$ cat config.mk
export PLATFORM = asap7
export DESIGN_NAME = chime_sequencer
export DESIGN_NICKNAME = d
export VERILOG_FILES = /design/src/rtl/chime_pkg.sv /design/src/rtl/tone_gen.sv /design/src/rtl/chime_sequencer.sv
export SDC_FILE = /design/constraint.sdc
export NUM_CORES = 1
export LEC_CHECK = 0
export ABC_AREA = 0
export BUFFER_PORTS_ARGS = -buffer_cell BUFx4_ASAP7_75t_R
export CORE_MARGIN = 1
export CORE_UTILIZATION = 56
export CORNER = TC
export DETAILED_ROUTE_END_ITERATION = 10
export HOLD_SLACK_MARGIN = 5.0
export PLACE_DENSITY = 0.76
export SETUP_SLACK_MARGIN = 2.0
export SLEW_MARGIN = 0
export SYNTH_ARGS = -nofsm -noshare
export SYNTH_HDL_FRONTEND = slang
export SYNTH_HIERARCHICAL = 1
export SYNTH_MINIMUM_KEEP_SIZE = 0
export SYNTH_SLANG_ARGS = --single-unit
$ cat constraint.sdc
# times in ps, capacitances in fF
create_clock -name clk -period 600 [get_ports clk]
set_clock_uncertainty 10 [all_clocks]
set_input_delay 90 -clock clk [delete_from_list [all_inputs] [get_ports clk]]
set_output_delay 90 -clock clk [all_outputs]
set_load 1 [all_outputs]
$ cat src/rtl/chime_pkg.sv
// Shared state encoding, timing helpers and the hour-to-beep-count mapping for chime_sequencer.
package chime_pkg;

    typedef enum logic [1:0] {
        ST_IDLE = 2'd0,
        ST_TONE = 2'd1,
        ST_GAP  = 2'd2
    } state_e;

    localparam int unsigned CNT_W       = 32;
    localparam int unsigned DEF_CLK_HZ  = 100_000_000;
    localparam int unsigned DEF_TONE_HZ = 1000;
    localparam int unsigned DEF_ON_MS   = 200;
    localparam int unsigned DEF_OFF_MS  = 300;

    function automatic int unsigned ms_div_of(input int unsigned clk_hz);
        return (clk_hz < 1000) ? 1 : clk_hz / 1000;
    endfunction

    function automatic int unsigned half_of(input int unsigned clk_hz, input int unsigned tone_hz);
        int unsigned h;
        h = clk_hz / (2 * tone_hz);
        return (h == 0) ? 1 : h;
    endfunction

    localparam int unsigned MS_DIV    = ms_div_of(DEF_CLK_HZ);
    localparam int unsigned ON_TICKS  = DEF_ON_MS * MS_DIV;
    localparam int unsigned OFF_TICKS = DEF_OFF_MS * MS_DIV;
    localparam int unsigned HALF      = half_of(DEF_CLK_HZ, DEF_TONE_HZ);

    // Twelve-hour dial: midnight and noon ring twelve times.
    function automatic logic [3:0] beeps_for_hour(input logic [5:0] hour);
        logic [5:0] h12;
        h12 = (hour >= 6'd12) ? hour - 6'd12 : hour;
        return (h12 == 6'd0) ? 4'd12 : 4'(h12);
    endfunction

endpackage

$ cat src/rtl/tone_gen.sv
// Reloadable square-wave divider: held low while restart is high, then starts high
// and toggles every half_period cycles.
module tone_gen
    import chime_pkg::*;
(
    input  logic             clk,
    input  logic             rst,
    input  logic             restart,
    input  logic [CNT_W-1:0] half_period,
    output logic             square
);

    logic [CNT_W-1:0] cnt_q, cnt_d;
    logic             sq_q, sq_d;

    always_comb begin
        cnt_d = cnt_q;
        sq_d  = sq_q;
        if (restart) begin
            cnt_d = '0;
            sq_d  = 1'b0;
        end else if (cnt_q == '0) begin
            // A zero count marks a phase boundary, so the first running cycle flips low->high.
            cnt_d = half_period - CNT_W'(1);
            sq_d  = ~sq_q;
        end else begin
            cnt_d = cnt_q - CNT_W'(1);
        end
    end

    always_ff @(posedge clk) begin
        if (rst) begin
            cnt_q <= '0;
            sq_q  <= 1'b0;
        end else begin
            cnt_q <= cnt_d;
            sq_q  <= sq_d;
        end
    end

    assign square = sq_q;

endmodule

$ cat src/rtl/chime_sequencer.sv
// Hourly chime: on each new hh:00:00, plays (hour mod 12, 0 -> 12) beeps on speak.
// Define CHIME_ALARM_EN to add the alarm_hour/alarm_min/alarm_set alarm sequence.
module chime_sequencer
    import chime_pkg::*;
#(
    parameter int unsigned CLK_HZ      = DEF_CLK_HZ,
    parameter int unsigned TONE_HZ     = DEF_TONE_HZ,
    parameter int unsigned BEEP_ON_MS  = DEF_ON_MS,
    parameter int unsigned BEEP_OFF_MS = DEF_OFF_MS,
    parameter int unsigned ALARM_BEEPS = 8
) (
    input  logic       clk,
    input  logic       rst,
    input  logic       en,
    input  logic [5:0] hour,
    input  logic [5:0] minute,
    input  logic [5:0] second,
`ifdef CHIME_ALARM_EN
    input  logic [5:0] alarm_hour,
    input  logic [5:0] alarm_min,
    input  logic       alarm_set,
`endif
    output logic       speak,
    output logic       busy,
    output logic [3:0] beeps_left
);

    localparam logic [CNT_W-1:0] PRE_LAST   = CNT_W'(ms_div_of(CLK_HZ) - 1);
    localparam logic [15:0]      ON_LAST    = 16'(BEEP_ON_MS - 1);
    localparam logic [15:0]      OFF_LAST   = 16'(BEEP_OFF_MS - 1);
    localparam logic [CNT_W-1:0] HALF_CHIME = CNT_W'(half_of(CLK_HZ, TONE_HZ));
    localparam logic [CNT_W-1:0] HALF_ALARM = CNT_W'(half_of(CLK_HZ, 2 * TONE_HZ));
    localparam logic [3:0]       ALARM_N    = 4'(ALARM_BEEPS);

    state_e           state_q, state_d;
    logic [CNT_W-1:0] pre_q, pre_d;
    logic [15:0]      ms_q, ms_d;
    logic [3:0]       beeps_q, beeps_d;
    logic             alarm_q, alarm_d;
    logic             busy_q, busy_d;
    logic [17:0]      time_q, time_d;
    logic             hist_q, hist_d;

    logic             new_time, chime_trig, alarm_trig, abort;
    logic             pre_wrap, phase_done, tone_hold;
    logic [CNT_W-1:0] half_sel;

    always_comb begin
        time_d     = {hour, minute, second};
        hist_d     = 1'b1;
        new_time   = !hist_q || (time_q != time_d);
        chime_trig = en && new_time && (hour <= 6'd23) && (minute == 6'd0) && (second == 6'd0);
`ifdef CHIME_ALARM_EN
        alarm_trig = en && alarm_set && new_time && (hour <= 6'd23) && (minute <= 6'd59)
                     && (second == 6'd0) && (hour == alarm_hour) && (minute == alarm_min);
        abort      = !en || (alarm_q && !alarm_set);
`else
        alarm_trig = 1'b0;
        abort      = !en;
`endif
    end

    always_comb begin
        state_d    = state_q;
        beeps_d    = beeps_q;
        alarm_d    = alarm_q;
        pre_wrap   = (pre_q == PRE_LAST);
        pre_d      = pre_wrap ? '0 : pre_q + CNT_W'(1);
        ms_d       = pre_wrap ? ms_q + 16'd1 : ms_q;
        phase_done = pre_wrap && (ms_q == ((state_q == ST_TONE) ? ON_LAST : OFF_LAST));

        if ((state_q != ST_IDLE) && abort) begin
            state_d = ST_IDLE;
            beeps_d = 4'd0;
            alarm_d = 1'b0;
        end else begin
            case (state_q)
                ST_IDLE: begin
                    if (chime_trig || alarm_trig) begin
                        state_d = ST_TONE;
                        beeps_d = alarm_trig ? ALARM_N : beeps_for_hour(hour);
                        alarm_d = alarm_trig;
                    end
                end
                ST_TONE: begin
                    if (phase_done) begin
                        beeps_d = beeps_q - 4'd1;
                        state_d = (beeps_q == 4'd1) ? ST_IDLE : ST_GAP;
                        if (beeps_q == 4'd1) alarm_d = 1'b0;
                    end
                end
                ST_GAP: begin
                    if (phase_done) state_d = ST_TONE;
                end
                default: state_d = ST_IDLE;
            endcase
        end

        // Each phase is timed from its own entry, so the prescaler restarts on any state change.
        if ((state_d != state_q) || (state_q == ST_IDLE)) begin
            pre_d = '0;
            ms_d  = '0;
        end

        busy_d    = (state_d != ST_IDLE);
        tone_hold = (state_d != ST_TONE);
        half_sel  = alarm_d ? HALF_ALARM : HALF_CHIME;
    end

    always_ff @(posedge clk) begin
        if (rst) begin
            state_q <= ST_IDLE;
            pre_q   <= '0;
            ms_q    <= '0;
            beeps_q <= 4'd0;
            alarm_q <= 1'b0;
            busy_q  <= 1'b0;
            time_q  <= '0;
            hist_q  <= 1'b0;
        end else begin
            state_q <= state_d;
            pre_q   <= pre_d;
            ms_q    <= ms_d;
            beeps_q <= beeps_d;
            alarm_q <= alarm_d;
            busy_q  <= busy_d;
            time_q  <= time_d;
            hist_q  <= hist_d;
        end
    end

    tone_gen u_tone (
        .clk         (clk),
        .rst         (rst),
        .restart     (tone_hold),
        .half_period (half_sel),
        .square      (speak)
    );

    assign busy       = busy_q;
    assign beeps_left = beeps_q;

endmodule
==> metrics, run 1 <==
status finished clean; hold worst-path end busy; Critical Path Stages 14; clk slew on worst S/H paths 36 ps; die span in x about 15 µm; Root Buffer BUFx4; Post-synth top cells DFFHQNx1, INVx1, AND4x1, AND2x2, AND3x1; CTS tree done; Worst path slowest cell DFFHQNx1; Slew headroom 43.0%; power per standard cell area between 3000 and 4000 nW/µm²; post-synthesis xor/xnor area fraction under 10%; worst path cell trace AND4x1 > AND3x1 > AND4x1 > OA211x2 > AO22x2 > AO21x2 > NOR2x2 > OR5x1 > AND5x1 > AO21x1 > OR3x1 > OR3x2 > OR4x1 > AOI21x1; hold path start rst; share of cells above drive strength 1 28.4%; Worst R2R Setup Slack 21 ps; Least-Margin Pin Slew 182 ps; yosys synthesis warning count 33; Cell Area, Synth 92.2 µm²; core area 162 µm²; simple-gate portion of the synthesized area 36.4%; synth unique cells 38; Ports 27; CTS Buf Count 9; largest family of logic cells by synthesized area simple AND/OR/NAND/NOR gates; M3 Wirelength 880 µm; Via Count approximately 6,700; CP delay by family, top simple AND/OR/NAND/NOR gates; I/O Buffers 26; top-count cell post-synth DFFHQNx1; postcts setup bufs 0; residual DRC count 0; Crit path arrival time just over 600 ps; WL M2 between 600 and 700 µm; RSZ-0062 raised after global routing false; main area contributors after synthesis DFFHQNx1, XOR2x2, AND4x1; DRT iter0 DRCs 139; Syn Area/Cell 0.128 µm²; post-route ant nets 0; R2R cell count 14; Nets 868; Post-DP Area 102 µm²; Critical Path End Type flop; RR Endpoint u_tone/cnt_q[26]; H-tree Lvls 3; fmax 1730 MHz; Peak VDD IR about 2 mV; post-synth top area share 34.1%; post-synth top area cell DFFHQNx1; total grt overflow 0; DRT Pass-1 Iters 3; Setup CP Type reg -> reg; DP Wirelength roughly 1300 µm; diodes inserted 0; Hold Buf Count CTS 0; Max-cap violations 0; Hold Vio Cnt, Final 0; CP max stage delay 75 ps; vias in the first global route 6,311; Final Cycle Share 96.5%; Crit path required time roughly 640 ps; Starting Density between 50% and 60%; Clk Latency, worst-skew pair 70 ps; Site Rows 47; worst-path fanout max 10; GPL Wtd Cong around 0.57; first-pass GRT wire length 2860 µm; area of the multi-input gates around 56 µm²; FF+latch area 31.5 µm²; Worst Setup Start Kind flop; Via-to-Cell Ratio 7.07; largest net degree at the start of global routing 49; overall routing resource usage 9.56%; most used cell, CP AND4x1; Top FF cell, synth DFFHQNx1; Sink Count 108; sequential element share of the synthesized area roughly a third; cells after synthesis around 700; Resize count post-CTS 0; Min Clock Period, post-route 579 ps; Hold Path Class in -> reg; Hold WS 30.0 ps; Leak 0.0998 µW; WP buf/inv 0; Syn-to-layout area delta 13.2%; final-report setup violation count 0; die area 220 µm²; Async S/R FF share, synth 0%; post-synthesis compound-gate area fraction 15.4%; Max Root-Sink Buffers 2; Design Area, Final 104 µm²; fillers 847; WL/cell 1.82 µm; Die Height around 15 µm; Max Slew Vio Count 0; post-synthesis adder-cell area fraction 0%; Worst Hold Depth 2; drt total wl 1720 µm; Synth Register Bits around 110; start of the worst register-to-register path pre_q[11]; top sig layer M5; M4 wire len 141 µm
==> how the worst max path moves through the flow <==
| stage | from | to |
|---|---|---|
| 2_1_floorplan | hour[3] | u_tone/cnt_q[14] |
| 3_3_place_gp | second[1] | u_tone/cnt_q[10] |
| 3_5_place_dp | second[1] | u_tone/cnt_q[10] |
| 4_1_cts | pre_q[11] | u_tone/cnt_q[26] |
| 5_1_grt | pre_q[24] | u_tone/cnt_q[14] |
| 6_report | pre_q[11] | u_tone/cnt_q[26] |
==> logic make-up (layout without fill, tap and decap cells) <==
kind of cell,Yosys count,in the layout
other,2,95
and+or+nand+nor,351,351
buffers and inverters,87,125
AOI/OAI and AO/OA,122,122
DFF,108,108
xor gates and xnor gates,51,51
==> final cells by class <==
| type | count | area share (%) |
|---|---|---|
| Tap cell | 94 | 2.63 |
| Timing Repair Buffer | 48 | 4.38 |
| Sequential cell | 108 | 30.2 |
| Tie cell | 95 | 3.98 |
| Multi-Input combinational cell | 524 | 53.7 |
| Inverter | 61 | 2.56 |
| Clock buffer | 10 | 1.30 |
| Clock inverter | 6 | 1.26 |
==> state kept, by name, indices dropped and copies added, names as in the netlist <==
name	count
busy	1
pre_q	32
beeps_left	4
state_q	2
alarm_q	1
time_q	18
ms_q	16
u_tone/cnt_q	32
hist_q	1
u_tone/square	1
==> stage by stage <==
stage	util (%)	total power [µW]	TNS (ps)	setup WS (ps)	cells
after global placement	62.6	253	0	0.702	930
after CTS	64.3	379	0	28.9	946
after detailed placement	62.6	254	-9.53	-3.84	930
final	64.3	378	0	20.9	946
after global routing	64.3	387	0	12.2	946
after floorplan	-	246	0	4.24	814
==> per-layer routing <==
layer / vias to the layer above / GRT usage [%]
M5: 0 / 2.07
M6: 0 / 0
M3: 336 / 20.3
M7: - / 0
M2: 3603 / 22.0
M1: 2729 / -
M4: 24 / 1.64
==> where the power goes <==
part           switching [µW]  internal [µW]
registers               0.962            212
clock network            81.3           51.8
logic                    13.5           17.8
==> cells in the final DEF, fill, tap and decap left out, types with 33 or more instances in the layout <==
master / count
BUFx4: 35
AND3x1: 46
NAND2x1: 45
AND2x2: 48
AND4x1: 50
XOR2x2: 35
AO21x1: 33
DFFHQNx1: 108
OR3x1: 45
INVx1: 61
TIELOx1: 85
Note: power is estimated with default switching activity, not from simulation.
==> run 2: changes to the inputs <==
--- a/config.mk
+++ b/config.mk
@@ -10,10 +10,11 @@
 export CORE_MARGIN = 1
 export CORE_UTILIZATION = 56
 export CORNER = TC
+export CTS_BUF_LIST = BUFx4_ASAP7_75t_R BUFx8_ASAP7_75t_R BUFx16f_ASAP7_75t_R
 export DETAILED_ROUTE_END_ITERATION = 10
 export HOLD_SLACK_MARGIN = 5.0
 export PLACE_DENSITY = 0.76
-export SETUP_SLACK_MARGIN = 2.0
+export SETUP_SLACK_MARGIN = 50.0
 export SLEW_MARGIN = 0
 export SYNTH_ARGS = -nofsm -noshare
 export SYNTH_HDL_FRONTEND = slang
==> constraint.sdc (replaced) <==
# times in ps, capacitances in fF
create_clock -name clk -period 600 [get_ports clk]
set_clock_uncertainty 10 [all_clocks]
set_input_delay 90 -clock clk [delete_from_list [all_inputs] [get_ports clk]]
set_output_delay 90 -clock clk [all_outputs]
set_load 0.5 [all_outputs]
==> metrics, run 2 (synthesized netlist as in run 1, its figures left out) <==
diodes inserted 0; CTS tree done; CTS Buf Count 9; Setup WS pre-CTS -4.35 ps; Setup CP Type reg -> reg; PnR worst setup slack 46.7 ps; Sink Count 108; Starting Density 56.8%; Least-Margin Pin Slew 194 ps; total grt overflow 0; Design Area, Final 106 µm²; Via-to-Cell Ratio 6.98; Via Count 6,776; DRT Pass-1 Iters 5; DRT iter0 DRCs 153; Leak 0.105 µW; share of cells above drive strength 1 30.6%; Min Clock Period, post-route 553 ps; die area 220 µm²; R2R cell count 15; Site Rows between 40 and 50; worst-path fanout max 5; Pwr Total ~370 µW; Ports 27; post-route ant nets 0; Crit path arrival time 608 ps; core area 162 µm²; most frequent cells in the layout DFFHQNx1, TIELOx1, INVx1; drt total wl 1770 µm; residual DRC count 0; status finished clean; RSZ-0062 raised after global routing true; area of the multi-input gates roughly 56 µm²; Crit path required time 655 ps; Hold Path Class in -> reg; Worst Setup Start Kind flop; first-pass GRT wire length 2900 µm; Post-DP Area a little over 100 µm²; Hold Vio Cnt, Final 0; Syn-to-layout area delta 15.1%; overall routing resource usage 9.76%; Final Cycle Share 92.2%; final setup TNS 0 ps; Clk Latency, worst-skew pair roughly 70 ps; fmax 1810 MHz; Max-cap violations 0; GPL Wtd Cong 0.581; largest net degree at the start of global routing 46; final-report setup violation count 0; Critical Path End Type flop; I/O Buffers 26; Worst Hold Depth 2; top flop regs pre_q x32, u_tone/cnt_q x32, time_q x18; clk slew on worst S/H paths 34 ps; Hold WS between 30 and 40 ps; power per standard cell area 3500 nW/µm²; Root Buffer BUFx4; die span in x about 15 µm; Nets 893; fillers a little under 900; WL/cell 1.83 µm; H-tree Lvls 3; Die Height 14.8 µm; vias in the first global route 6,360; FF+latch area 31.5 µm²; Max Root-Sink Buffers 2; commonest non-fill, non-tap cell in the layout DFFHQNx1; Peak VDD IR 1.48 mV; Slew headroom 39.5%; DP Wirelength 1280 µm; Max Slew Vio Count 0
==> run 2: report_power, final <==
group          internal (µW)  switching, µW
Combinational           17.4           13.4
Clock                   47.8           79.2
Sequential               212          0.962
==> run 2: cell type report <==
cell class                 instances  share of cell area, %
multi-input combinational        524                   52.9
clock inverter                     5                  0.755
sequential                       108                   29.7
timing repair buffer              73                   6.43
tie                               95                   3.91
tap                               94                   2.58
inverter                          61                   2.51
clock buffer                      11                   1.26
==> run 2: worst max-delay path, cell delays in order (launching register included) <==
cell,delay [ps]
DFFHQNx1,70
AND4x1,30
AND2x2,24
AND4x1,21
OA211x2,42
AO22x2,31
AO21x2,32
OR2x6,29
OR5x1,37
AND5x1,27
AO21x1,23
BUFx3,21
OR3x1,35
OR4x1,56
OR4x1,42
AND3x1,18
==> run 2: layer usage <==
| metal | part of all wire [%] | global-route usage (%) | routed length, µm |
|---|---|---|---|
| M2 | 39 | 22.6 | 697 |
| M3 | 51 | 20.4 | 907 |
| M4 | 8.1 | 1.94 | 144 |
| M5 | 1.4 | 2.16 | 24 |
| M6 | 0 | 0 | 0 |
| M7 | 0 | 0 | 0 |
==> run 2: path summary, 6_finish.rpt <==
path	endpoint	startpoint	slack, ps
setup reg to reg	u_tone/cnt_q[31]	pre_q[17]	47
hold / removal	busy	rst	32
hold reg to reg	pre_q[31]	pre_q[31]	60
setup / recovery	u_tone/cnt_q[31]	pre_q[17]	47
==> run 2: what timing repair did <==
| item | CTS | global route |
|---|---|---|
| gates resized for setup | 0 | 1 |
| hold buffers | 0 | 0 |
| setup buffers | 23 | 5 |
| endpoints found under the setup margin | 14 | 15 |
| pin swaps | 10 | 8 |
==> run 2: stage by stage <==
step | util, % | instances
5_1_grt | 65.4 | 971
3_5_place_dp | 62.5 | 927
2_1_floorplan | - | 814
6_report | 65.4 | 971
4_1_cts | 65.1 | 966
3_3_place_gp | 62.5 | 927
==> run 3: changes to the inputs <==
--- a/config.mk
+++ b/config.mk
@@ -8,12 +8,12 @@
 export ABC_AREA = 0
 export BUFFER_PORTS_ARGS = -buffer_cell BUFx4_ASAP7_75t_R
 export CORE_MARGIN = 1
-export CORE_UTILIZATION = 56
+export CORE_UTILIZATION = 55
 export CORNER = TC
 export CTS_BUF_LIST = BUFx4_ASAP7_75t_R BUFx8_ASAP7_75t_R BUFx16f_ASAP7_75t_R
 export DETAILED_ROUTE_END_ITERATION = 10
 export HOLD_SLACK_MARGIN = 5.0
-export PLACE_DENSITY = 0.76
+export PLACE_DENSITY = 0.75
 export SETUP_SLACK_MARGIN = 50.0
 export SLEW_MARGIN = 0
 export SYNTH_ARGS = -nofsm -noshare
==> metrics, run 3 (synthesized netlist as in run 1, its figures left out) <==
DRT Pass-1 Iters 4; Crit path arrival time 606 ps; DP Wirelength between 1000 and 1500 µm; residual DRC count 0; most frequent cells in the layout DFFHQNx1, TIELOx1, INVx1; Setup CP Type reg -> reg; Die Height approximately 15 µm; top flop regs pre_q x32, u_tone/cnt_q x32, time_q x18; fillers ~860; Critical Path End Type flop; commonest non-fill, non-tap cell in the layout DFFHQNx1; Final Cycle Share between 90% and 100%; status finished clean; Least-Margin Pin Slew 187 ps; sw frac 25.4%; first-pass GRT wire length 2850 µm; Via-to-Cell Ratio 6.98; share of cells above drive strength 1 31.4%; GPL Wtd Cong 0.575; Peak VDD IR 1.71 mV; Ports 27; overall routing resource usage 9.53%; clk slew on worst S/H paths 38 ps; Hold Buf Count CTS 0; area of the multi-input gates about 56 µm²; final setup TNS 0 ps; die area 223 µm²; Hold Path Class in -> reg; CTS tree done; H-tree Lvls 3; Min Clock Period, post-route 549 ps; Root Buffer BUFx4; Comb pwr share 8.4%; M4 usage 2.90%; fmax 1820 MHz; diodes inserted 0; drt total wl 1760 µm; Max Root-Sink Buffers 2; Clk Latency, worst-skew pair 72 ps; total grt overflow 0; Max Slew Vio Count 0; Worst Setup Start Kind flop; Post-DP Area between 100 and 150 µm²; WL/cell 1.80 µm; global route hottest layer M2; Syn-to-layout area delta 15.9%; DRT iter0 DRCs 166; I/O Buffers 26; Nets 900; M2 GRT Util 22.0%; worst-path fanout max 5; die span in x 14.9 µm; core area ~160 µm²; CTS Buf Count 9; power per standard cell area 3450 nW/µm²; Crit path required time 657 ps; Slew headroom 41.6%; Design Area, Final approximately 110 µm²; Sink Count 108; sequential fraction of design power 57.8%; post-route ant nets 0; Hold Vio Cnt, Final 0; Site Rows 47; FF+latch area ~31 µm²; Int Power 275 µW; Leak roughly 0.11 µW; final-report setup violation count 0; Max-cap violations 0; RSZ-0062 raised after global routing true; Starting Density 56.3%; vias in the first global route 6,343; Finished Core Util between 60% and 70%; Hold WS 29.4 ps; Via Count about 6,800; M3 global-route usage just under 20%; Switch Pwr around 94 µW; largest net degree at the start of global routing between 40 and 50; Clk pwr share 33.8%
-- run 3: cell types whose count changed in the layout (fill, tap and decap cells not counted) --
cell / before / now
AND4x1: 50 / 49
OR4x2: 1 / 2
INVx3: 0 / 2
BUFx4: 36 / 35
BUFx6f: 1 / 2
CKINVDCx8: 0 / 1
CKINVDCx5p33: 1 / 0
NOR3x1: 5 / 4
BUFx3: 46 / 52
NOR3x2: 0 / 1
AND4x2: 0 / 1
INVx8: 1 / 0
OR4x1: 30 / 29
-- run 3: worst paths after layout --
kind / from / end / slack, ps / depth (start not counted)
worst min-delay path: second[1] / time_q[1] / 29 / 2
worst max register to register: pre_q[13] / u_tone/cnt_q[31] / 51 / 15
worst min register to register: pre_q[18] / pre_q[18] / 58 / 2
worst max-delay path: pre_q[13] / u_tone/cnt_q[31] / 51 / 15
-- run 3: area by class of cell --
type | instances | share of cell area, %
Multi-Input combinational cell | 524 | 52.7
Clock buffer | 10 | 1.16
Inverter | 61 | 2.50
Sequential cell | 108 | 29.5
Tap cell | 94 | 2.56
Timing Repair Buffer | 80 | 7.01
Clock inverter | 6 | 0.750
Tie cell | 95 | 3.89
-- run 3: metrics by stage --
step | power, µW | worst slack (ps) | instances
floorplan | 246 | 11.5 | 814
global placement | 253 | -0.711 | 929
detailed placement | 253 | -4.60 | 929
CTS | 370 | 43.3 | 956
global route | 377 | 35.8 | 978
finish | 369 | 51.3 | 978
-- run 3: timing repair --
action | 4_1_cts | 5_1_grt
pin swaps | 13 | 13
setup buffers | 11 | 22
resized for setup | 1 | 3
endpoints found under the setup margin | 16 | 18
-- run 3: metal layers --
metal,vias up,wire length [µm]
M4,20,150
M6,0,0
M3,335,884
M7,-,0
M2,3681,702
M1,2792,-
M5,0,19
-- run 3: power groups by stage --
stage	combinational, µW	clock, µW	sequential (µW)
floorplan	23.8	0	223
global placement	30.4	0	223
detailed placement	30.6	0	223
CTS	30.7	126	213
global route	32.7	131	213
finish	31.1	125	213
-- run 3: worst max-delay path, cell delays in order (launching register included) --
cell      delay, ps
DFFHQNx1         63
AND4x1           42
AND3x1           31
AND4x1           36
OA211x2          31
AO22x2           25
AO21x2           28
NOR2x2           12
OR5x1            42
AND5x1           29
AO21x1           24
BUFx3            22
OR3x1            35
OR4x2            56
OR4x1            40
AND3x1           17
